===== config.mk =====
export PLATFORM = asap7
export DESIGN_NAME = counter_ovf_param
export DESIGN_NICKNAME = d
export VERILOG_FILES = /design/src/rtl/counter_pkg.sv /design/src/rtl/cnt_flag_reg.sv /design/src/rtl/counter_ovf_param.sv
export SDC_FILE = /design/constraint.sdc
export NUM_CORES = 1
export LEC_CHECK = 0
export ABC_AREA = 1
export BUFFER_PORTS_ARGS = -buffer_cell BUFx2_ASAP7_75t_R
export CAP_MARGIN = 10
export CORE_MARGIN = 1.2
export CORE_UTILIZATION = 40
export CORNER = TC
export DETAILED_ROUTE_END_ITERATION = 7
export PLACE_DENSITY = 0.65
export SYNTH_ARGS = -nofsm -noshare
export SYNTH_HDL_FRONTEND = slang
export SYNTH_SLANG_ARGS = --single-unit

===== constraint.sdc =====
# times in ps, capacitances in fF
create_clock -name clk -period 270 [get_ports clk]
set_clock_uncertainty 5 [all_clocks]
set_input_delay 0 -clock clk [delete_from_list [all_inputs] [get_ports clk]]
set_output_delay 0 -clock clk [all_outputs]
set_load 2 [all_outputs]

===== src/rtl/counter_pkg.sv =====
// Shared types and constants for the parametrised overflow counter.
package counter_pkg;

    // Behaviour at the count limits: roll over or hold.
    typedef enum logic {
        CNT_WRAP = 1'b0,
        CNT_SAT  = 1'b1
    } cnt_mode_e;

    // Default counter width, matching the original 8-bit counter.
    localparam int unsigned CNT_DEFAULT_WIDTH = 32'd8;

endpackage : counter_pkg


===== src/rtl/cnt_flag_reg.sv =====
// Sticky status bit: set latches it, clr drops it, set wins a simultaneous clr.
module cnt_flag_reg (
    input  logic clk,
    input  logic reset,
    input  logic set,
    input  logic clr,
    output logic flag
);

    logic flag_r;

    // Sticky bit register; asynchronous active-low reset, set has priority over clear.
    always_ff @(posedge clk or negedge reset) begin
        if (!reset) begin
            flag_r <= 1'b0;
        end else if (set) begin
            flag_r <= 1'b1;
        end else if (clr) begin
            flag_r <= 1'b0;
        end else begin
            flag_r <= flag_r;
        end
    end

    assign flag = flag_r;

endmodule : cnt_flag_reg


===== src/rtl/counter_ovf_param.sv =====
// Parametrised up/down counter with registered overflow/underflow pulses,
// wrap or saturate behaviour at the limits, synchronous load with clamping
// and a combinational terminal-count output.
// Optional feature: define OVF_STICKY_EN to build the sticky ovf/unf flag
// registers (cleared by clr_flags); otherwise the sticky outputs read 0.
module counter_ovf_param
    import counter_pkg::*;
#(
    parameter int unsigned      WIDTH   = CNT_DEFAULT_WIDTH,
    parameter logic [WIDTH-1:0] MAX_VAL = {WIDTH{1'b1}},
    parameter cnt_mode_e        MODE    = CNT_WRAP
) (
    input  logic             clk,
    input  logic             reset,
    input  logic             en,
    input  logic             up_dn,
    input  logic             load,
    input  logic [WIDTH-1:0] load_val,
    input  logic             clr_flags,
    output logic [WIDTH-1:0] count,
    output logic             tc,
    output logic             ovf,
    output logic             unf,
    output logic             ovf_sticky,
    output logic             unf_sticky
);

    localparam logic [WIDTH-1:0] CNT_ZERO = {WIDTH{1'b0}};
    localparam logic [WIDTH-1:0] CNT_ONE  = WIDTH'(1);

    logic [WIDTH-1:0] count_r;
    logic [WIDTH-1:0] count_next_s;
    logic             ovf_r;
    logic             unf_r;
    logic             ovf_next_s;
    logic             unf_next_s;

    // Next count and limit-crossing pulses; priority is load, then enable, then hold.
    always_comb begin
        count_next_s = count_r;
        ovf_next_s   = 1'b0;
        unf_next_s   = 1'b0;
        if (load) begin
            // Out-of-range load values clamp silently to the terminal value.
            if (load_val > MAX_VAL) begin
                count_next_s = MAX_VAL;
            end else begin
                count_next_s = load_val;
            end
        end else if (en) begin
            if (up_dn) begin
                if (count_r == MAX_VAL) begin
                    ovf_next_s = 1'b1;
                    case (MODE)
                        CNT_WRAP: count_next_s = CNT_ZERO;
                        CNT_SAT:  count_next_s = count_r;
                        default:  count_next_s = count_r;
                    endcase
                end else begin
                    count_next_s = count_r + CNT_ONE;
                end
            end else begin
                if (count_r == CNT_ZERO) begin
                    unf_next_s = 1'b1;
                    case (MODE)
                        CNT_WRAP: count_next_s = MAX_VAL;
                        CNT_SAT:  count_next_s = count_r;
                        default:  count_next_s = count_r;
                    endcase
                end else begin
                    count_next_s = count_r - CNT_ONE;
                end
            end
        end else begin
            count_next_s = count_r;
        end
    end

    // Count and one-cycle pulse registers; asynchronous active-low reset.
    always_ff @(posedge clk or negedge reset) begin
        if (!reset) begin
            count_r <= CNT_ZERO;
            ovf_r   <= 1'b0;
            unf_r   <= 1'b0;
        end else begin
            count_r <= count_next_s;
            ovf_r   <= ovf_next_s;
            unf_r   <= unf_next_s;
        end
    end

    assign count = count_r;
    assign ovf   = ovf_r;
    assign unf   = unf_r;
    assign tc    = up_dn ? (count_r == MAX_VAL) : (count_r == CNT_ZERO);

`ifdef OVF_STICKY_EN
    // Sticky flags set on the same edge that sets the corresponding pulse.
    cnt_flag_reg u_ovf_flag (
        .clk   (clk),
        .reset (reset),
        .set   (ovf_next_s),
        .clr   (clr_flags),
        .flag  (ovf_sticky)
    );

    cnt_flag_reg u_unf_flag (
        .clk   (clk),
        .reset (reset),
        .set   (unf_next_s),
        .clr   (clr_flags),
        .flag  (unf_sticky)
    );
`else
    // Without sticky flags the clear input has no function.
    logic unused_clr_flags_s;
    assign unused_clr_flags_s = clr_flags;
    assign ovf_sticky         = 1'b0;
    assign unf_sticky         = 1'b0;
`endif

endmodule : counter_ovf_param


# ---- Word level (Yosys, flattened, before mapping)
# Cells that the tools add are included.
dict set report totals {
  wordCells 22
  in_bits 14
  ff_bits 10
  output_inout_bits 13
}
dict set report classes {
  reduce_logical 2
  mux 14
  n_addsub 2
  eq_ne 1
}
# op count
set ops {}
lappend ops {{$mux 8} 5}
lappend ops {{$mux 1} 9}
lappend ops {{$add 8x1->8 const B} 1}
lappend ops {{$eq 8x8->1 const B} 1}
lappend ops {{$logic_not 8->1} 1}
lappend ops {{$sub 8x1->8 const B} 1}
lappend ops {{$reduce_bool 2->1} 1}

# ---- Longest topological paths before layout
# Gate-level depths: netlist of run 1.
dict set report depth {
  ltp_word 5
  mapped_depth 8
  depth_no_buf 7
}

# ---- Worst setup path before layout of run 1
# No wires, ideal clock.
dict set report synth_path {
  path_type {reg2reg}
  startpoint {register count_r[0] (netlist: count[0])}
  endpoint {register count_r[6] (netlist: count[6])}
  arrival_ps 201.2
  required_ps 242.2
  path_slack_ps 41.0
  setup_time_ps 22.8
  path_buffers 0
  period_less_slack_ps 229.0
  stages_incl_launch_ff 8
  path_cell_list {DFFASRHQNx1 -> NAND2x2 -> NOR2x2 -> INVx3 -> OAI21x1 -> AOI21x1 -> OAI21x1 -> NAND2x2}
}
dict set report synth_between {
  elab_chain_len 5
  word_cells_on_any_way 9
  cone_classes {add/sub: 2; eq/ne: 1; mux: 5; reduce/logical: 1}
}
# element line
set synth_rtl {}
lappend synth_rtl {{start: declaration} counter_ovf_param.sv:31} ;# logic [WIDTH-1:0] count_r;
lappend synth_rtl {{start signal: assignment} counter_ovf_param.sv:86} ;# count_r <= count_next_s;
lappend synth_rtl {{$sub 8x1->8 (tied with other cells)} counter_ovf_param.sv:71} ;# count_next_s = count_r - CNT_ONE;
lappend synth_rtl {{$mux 8 (on tied branches)} {counter_ovf_param.sv:63, counter_ovf_param.sv:52}}
lappend synth_rtl {{$mux 8 (*)} counter_ovf_param.sv:51} ;# if (up_dn) begin
lappend synth_rtl {{$mux 8 (*)} counter_ovf_param.sv:50} ;# end else if (en) begin
lappend synth_rtl {{$mux 8 (*)} counter_ovf_param.sv:43} ;# if (load) begin
# Every way passes the cells marked *; elsewhere a longest branch is shown, timed or not. The select of a mux whose other input is x is not followed.
# A chain may end at the register's enable or synchronous reset.

# ---- Final worst setup path of run 1
dict set report layout_path {
  startpoint {register count_r[0] (netlist: count[0])}
  endpoint {output tc}
}
dict set report layout_between {
  elab_chain_len 2
  word_cells_on_any_way 3
  cone_classes {eq/ne: 1; mux: 1; reduce/logical: 1}
}
# element line
set layout_rtl {}
lappend layout_rtl {{$eq 8x8->1 / $logic_not 8->1 (equally long branches)} counter_ovf_param.sv:95} ;# assign tc = up_dn ? (count_r == MAX_VAL) : (count_r == CNT_ZERO);
lappend layout_rtl {{$mux 1 (*)} counter_ovf_param.sv:95}
lappend layout_rtl {{end: declaration} counter_ovf_param.sv:21} ;# output logic tc,
# Every way passes the cells marked *; elsewhere a longest branch is shown, timed or not.

==> flow_summary_export.csv, run 1 <==
group,metric,value,unit
global_route,grt_max_degree,11,
setup_path,critPathSlowestCell,"DFFASRHQNx1",
timing,setup_tns,0,ps
die,die_h,8.08,um
cts,numCtsBuffers,3,
setup_path,crit_required,265,ps
setup_path,crit_chain,"BUFx3 > NOR2x2 > AND2x4 > NAND2x2 > OR2x2 > NAND2x2 > BUFx2",
global_route,grt_pass1_vias,1076,
synth,synth_area_per_cell,0.132,sq um
min_path,hold_class,"input port to register",
global_route,grt_remaining_overflow,0,
pwr,fin_total_pwr,152,uW
die,rows,20,
setup_path,path_class,"register to primary output",
timing,timing.final.crit_share,96.9,%
layout,layout-drive-gt1-share,49.4,%
die,io_pins,27,
layout,diodes,0,
timing,setup_violations,0,
setup_path,crit_top_cell,"NAND2x2",
synth,synth_comb_area_leader,"compound AO/OA/AOI/OAI gates",
timing,maxSlewHeadroom,75.3,%
pwr,vdd_ir_drop_max,3.93,mV
synth,ys_seq_area_share,29.3,%
cts,cts_tree,"built",
die,fp.dieArea,65.3,sq um
global_route,grt_use_total,5.17,%
timing,worst_slew_pin_slew,79.2,ps
placed_design,gp_congestion,0.451,
synth,synth_fa_ha_area_share,0,%
detailed_routing,first_pass_iters,2,
cts,cts-root-buf,"BUFx2",
detailed_routing,wl_per_cell,1.34,um
global_route,grt_pass1_wl,443,um
cts,clock_latency,40,ps
timing,drv_slew,0,
detailed_routing,vias,1039,
synth,synth.yosys.warnings,1,
die,die_w,8.08,um
synth,postSynthCellCount,98,
run,max_cap_viol_count,0,
placed_design,port_buffers,23,
die,core-area,30.3,sq um
setup_path,worstSetupEndpointType,"primary output",
setup_path,crit_path_max_incr_delay,76,ps
cts,cts_buffer_depth,2,
synth,synth-xor-area-share,3.72,%
setup_path,crit_fanout,4,
cts,clkSinkCount,10,
placed_design,dp_hpwl,195,um
layout,syn2layout_area_growth,42.0,%
synth,synth-simple-area-share,26.0,%
synth,syn_area,12.9,sq um
setup_path,cp_data_arrival_time,257,ps
timing,finalHoldViolations,0,
die,initial_core_util,42.6,%
cts,clk_pin_slew,22,ps
detailed_routing,avgViaCountPerCell,5.20,
layout,final_cell_mix,"BUFx2, OAI21x1, INVx1",
outcome,status,"finished, final reports clean",
detailed_routing,drc,0,
setup_path,setup.worst_path.start_class,"register",
timing,finalCriticalPeriod,262,ps
detailed_routing,drt_iter0_markers,14,
detailed_routing,ant_nets,0,
layout,layout_commonest_cell,"BUFx2",
synth,synth_compound_area_share,29.5,%
cts,ctsHtreeMaxLevel,1,
synth,ys_ff_latch,10,
synth,synthDistinctLibCells,27,
detailed_routing,wl,267,um
timing,hold_ws,4.31,ps
timing,fmax,3.82,GHz
pwr,leakage,0.0133,uW
cts,cts-resized-gates,0,
layout,nNetsFinal,175,
pwr,power_density,8310,nW/um^2
==> state kept, by name, indices dropped and copies added (netlist names) <==
signal	count
unf	1
ovf	1
count	8
==> Yosys cell counts <==
| cell type | count | area (sq um) |
|---|---|---|
| OAI21x1 | 13 | 1.52 |
| INVx1 | 12 | 0.525 |
| DFFASRHQNx1 | 10 | 3.79 |
| AO21x1 | 7 | 0.612 |
| NAND2x1 | 7 | 0.612 |
| NOR2x1 | 7 | 0.612 |
| AOI22x1 | 5 | 0.729 |
| NAND2x2 | 4 | 0.583 |
| NOR2x2 | 4 | 0.583 |
| AND2x4 | 3 | 0.437 |
| AO22x1 | 3 | 0.394 |
| AOI21x1 | 3 | 0.350 |
| XOR2x2 | 3 | 0.481 |
| BUFx2 | 2 | 0.146 |
| INVx3 | 2 | 0.146 |
| OA21x2 | 2 | 0.204 |
| AND2x2 | 1 | 0.0875 |
| BUFx12f | 1 | 0.262 |
| BUFx4f | 1 | 0.117 |
| INVx2 | 1 | 0.0583 |
| INVx8 | 1 | 0.146 |
| NAND3x1 | 1 | 0.160 |
| OR2x2 | 1 | 0.0875 |
| OR3x1 | 1 | 0.0875 |
| OR3x2 | 1 | 0.102 |
| TIEHIx1 | 1 | 0.0437 |
| TIELOx1 | 1 | 0.0437 |
==> power breakdown <==
group | leakage (uW) | switching, uW | total (uW) | internal (uW)
logic | 0.0112 | 37.5 | 69.5 | 32.0
registers | 0.00167 | 5.04 | 42.7 | 37.6
clock network | 0.000443 | 16.6 | 40.3 | 23.7
total | 0.0133 | 59.1 | 152 | 93.3
==> through the flow <==
stage | instance area [sq um] | setup slack (ps) | cells | utilization (%)
after floorplan | 13.4 | 41.0 | 108 | -
after global placement | 15.7 | 28.2 | 167 | 51.7
after detailed placement | 15.7 | 25.1 | 167 | 51.7
after CTS | 18.0 | 1.96 | 196 | 59.3
after global routing | 18.3 | -1.16 | 200 | 60.5
final | 18.3 | 8.36 | 200 | 60.5
==> layer usage <==
layer  track usage (%)  routed length, um  vias to the layer above
M1                   -                  -                      427
M2                9.84                 95                      545
M3                11.2                137                       52
M4                2.29                 20                       15
M5                1.71                 12                        0
M6                   0                  0                        0
M7                   0                  0                        -
==> logic make-up (layout without fill, tap and decap cells) <==
logic type / Yosys count / in the layout
simple gates: 30 / 30
xor+xnor: 3 / 3
flops: 10 / 10
buf+inv: 20 / 72
other cells: 2 / 12
compound gates: 33 / 33
==> path summary, 6_finish.rpt <==
path	start	to	slack, ps	cells past startpoint
min	up_dn	count[5]	4	4
max in group asynchronous	reset	count[2]	228	5
max reg2reg	count[0]	count[4]	25	7
min in group asynchronous	reset	count[4]	13	5
min reg2reg	count[7]	ovf	76	2
max	count[0]	tc	8	7
==> critical path: cells and delay by family (launching register included) <==
family        cells  cell delay [ps]
simple gates      5               88
buf+inv           2               51
flops             1               76
==> final cells by class <==
cell class,instances,area (sq um)
fillers,197,12.0
multi-input cells,66,7.64
repair buffers,52,3.95
flip-flops and latches,10,3.79
well taps,40,1.17
inverters,16,0.875
tie cells,12,0.525
clock buffers,4,0.394
==> repair_timing <==
item,CTS,global route
endpoints found under the hold margin,18,0
pin swaps,0,2
setup buffers,3,4
setup endpoints to repair,1,1
hold buffers,22,0
Note: power is estimated with default switching activity, not from simulation.
==> run 2, diff against run 1 <==
--- a/config.mk
+++ b/config.mk
@@ -12,6 +12,7 @@
 export CORE_UTILIZATION = 40
 export CORNER = TC
 export DETAILED_ROUTE_END_ITERATION = 7
+export GPL_TIMING_DRIVEN = 0
 export PLACE_DENSITY = 0.65
 export SYNTH_ARGS = -nofsm -noshare
 export SYNTH_HDL_FRONTEND = slang
==> run 2 against run 1 <==
  * Routed wire length shrank 1.5%
  * Critical path type is now register to register
  * Global-route usage grew 0.17 points
  * Sequential power is essentially flat
  * Critical path depth is the same
  * Hold slack lost 2.4 ps
  * Highest routed layer unchanged
  * Setup slack gained 4.6 ps
  * Sequential share of layout area shrank 0.71 points
  * Via count grew 0.67%
  * Design area grew 3.6%
  * Core utilization grew 2.2 points
==> flow_summary_export.csv, run 2 (same netlist as run 1, synthesis figures left out) <==
group,metric,value,unit
outcome,status,"finished, final reports clean",
timing,timing.final.crit_share,95.2,%
pwr,clkPwrFrac,26.1,%
layout,largest_reg_flops,8,
pwr,leakage,0.0141,uW
setup_path,r2r_start,"count[0]",
setup_path,cp_data_arrival_time,276,ps
pwr,seq_power_share,27.2,%
run,max_cap_viol_count,0,
global_route,grt_max_degree,11,
die,core-area,30.3,sq um
setup_path,crit_chain,"NAND2x2 > NOR2x2 > BUFx3 > OAI21x1 > XOR2x2 > OAI21x1 > BUFx2",
setup_path,crit_fanout,4,
pwr,p_switching,59.8,uW
pwr,intPower,95.9,uW
pwr,power_density,8200,nW/um^2
cts,cts_buffer_depth,2,
setup_path,worst-path-buf-inv,2,
setup_path,setup.worst_path.start_class,"register",
cts,ctsHtreeMaxLevel,1,
timing,maxSlewHeadroom,74.7,%
timing,rsz0062_at_grt,"false",
layout,final_cell_mix,"BUFx2, OAI21x1, INVx1",
timing,finalCriticalPeriod,257,ps
setup_path,crit_required,289,ps
min_path,hold_depth,3,
layout,diodes,0,
timing,fmax,3.89,GHz
die,fp.dieArea,65.3,sq um
setup_path,worst_r2r_path_depth,7,
placed_design,port_buffers,21,
die,die_h,8.08,um
detailed_routing,ant_nets,0,
detailed_routing,wl,263,um
detailed_routing,vias,1046,
timing,setup_tns,0,ps
cts,clk_pin_slew,23,ps
setup_path,crit_path_max_incr_delay,82,ps
global_route,grt_pass1_wl,449,um
min_path,hold_class,"input port to register",
cts,cts_tree,"built",
setup_path,critPathSlowestCell,"DFFASRHQNx1",
global_route,grt_pass1_vias,1072,
detailed_routing,avgViaCountPerCell,5.05,
layout,nNetsFinal,182,
global_route,grt_remaining_overflow,0,
detailed_routing,drt_iter0_markers,8,
die,initial_core_util,42.6,%
cts,clkSinkCount,10,
cts,cts-root-buf,"BUFx2",
setup_path,path_class,"register to register",
detailed_routing,drc,0,
timing,worst_slew_pin_slew,80.9,ps
global_route,grt_use_total,5.34,%
layout,layout-drive-gt1-share,51.5,%
detailed_routing,wl_m2,97,um
setup_path,regToRegSetupSlack,13,ps
detailed_routing,wl_per_cell,1.27,um
pwr,vdd_ir_drop_max,4.22,mV
die,io_pins,27,
pwr,swShare,38.4,%
detailed_routing,dr_wl_m4,18,um
cts,numCtsBuffers,3,
placed_design,dp_hpwl,197,um
timing,hold_ws,1.95,ps
die,rows,20,
placed_design,gp_congestion,0.451,
min_path,min_to,"count[0]",
layout,syn2layout_area_growth,47.1,%
setup_path,crit_top_cell,"OAI21x1",
detailed_routing,m3_length,135,um
pwr,combPwrFrac,46.7,%
layout,n_fill_cell,183,
detailed_routing,first_pass_iters,2,
die,die_w,8.08,um
setup_path,r2r-end,"count[4]",
setup_path,worstSetupEndpointType,"register",
setup_path,cp_top_family,"flip-flops",
layout,layout_commonest_cell,"BUFx2",
timing,finalHoldViolations,0,
min_path,hold_path.startpoint,"load",
timing,drv_slew,0,
cts,clock_latency,41,ps
timing,setup_violations,0,
run 2: changes by cell type in the layout (fill, tap and decap cells not counted), sizes merged:
| cell | before | now |
|---|---|---|
| BUF | 56 | 63 |
run 2: final cells by class:
type | count | area, sq um | share of cell area [%]
Tie cell | 12 | 0.525 | 2.76
Timing Repair Buffer | 55 | 4.08 | 21.5
Clock buffer | 4 | 0.394 | 2.07
Tap cell | 40 | 1.17 | 6.14
Sequential cell | 10 | 3.79 | 20.0
Multi-Input combinational cell | 66 | 7.64 | 40.2
Buffer | 4 | 0.525 | 2.76
Inverter | 16 | 0.875 | 4.60
run 2: timing repair:
item	in CTS	in global routing
setup buffers	3	2
endpoints found under the hold margin	18	0
hold buffers	29	0
gates cloned	0	0
setup endpoints to repair	1	1
pin swaps	0	1
gates resized for setup	0	0
run 2: power groups by stage:
stage | clock network [uW] | registers, uW | logic (uW)
floorplan | 0 | 44.4 | 46.2
global placement | 0 | 44.8 | 57.4
detailed placement | 0 | 45.0 | 57.9
CTS | 40.3 | 42.7 | 71.1
global route | 42.1 | 42.8 | 76.8
finish | 40.7 | 42.4 | 72.6
run 2: how the worst max path moves through the flow:
| stage | from | endpoint | slack [ps] | cells after the start |
|---|---|---|---|---|
| 2_1_floorplan | count[0] | count[6] | 41 | 7 |
| 3_3_place_gp | count[0] | count[6] | 29 | 7 |
| 3_5_place_dp | count[0] | count[6] | 26 | 7 |
| 4_1_cts | count[0] | tc | 3 | 6 |
| 5_1_grt | count[0] | count[4] | 6 | 7 |
| 6_report | count[0] | count[4] | 13 | 7 |
run 2: worst reg2reg max path, delay by kind of cell (launching register included):
family	cells	stage delay [ps]
flops	1	82
simple gates	2	52
buf+inv	2	47
xor+xnor	1	29
compound gates	2	26
run 2: routing by layer:
metal  track usage, %  vias up  share of wire, %
M4               1.80       13               6.8
M2               10.3      552                37
M5               2.22        0               4.6
M6                  0        0                 0
M3               11.5       40                51
M7                  0        -                 0
M1                  -      441                 -
run 2: per-stage QoR:
stage	std cells	utilization, %	total power (uW)	setup slack [ps]	instance area [sq um]
floorplan	108	-	90.6	41.0	13.4
global placement	169	52.9	102	28.6	16.1
detailed placement	169	52.9	103	26.4	16.1
CTS	205	62.1	154	2.70	18.8
global route	207	62.6	162	6.40	19.0
finish	207	62.6	156	12.9	19.0
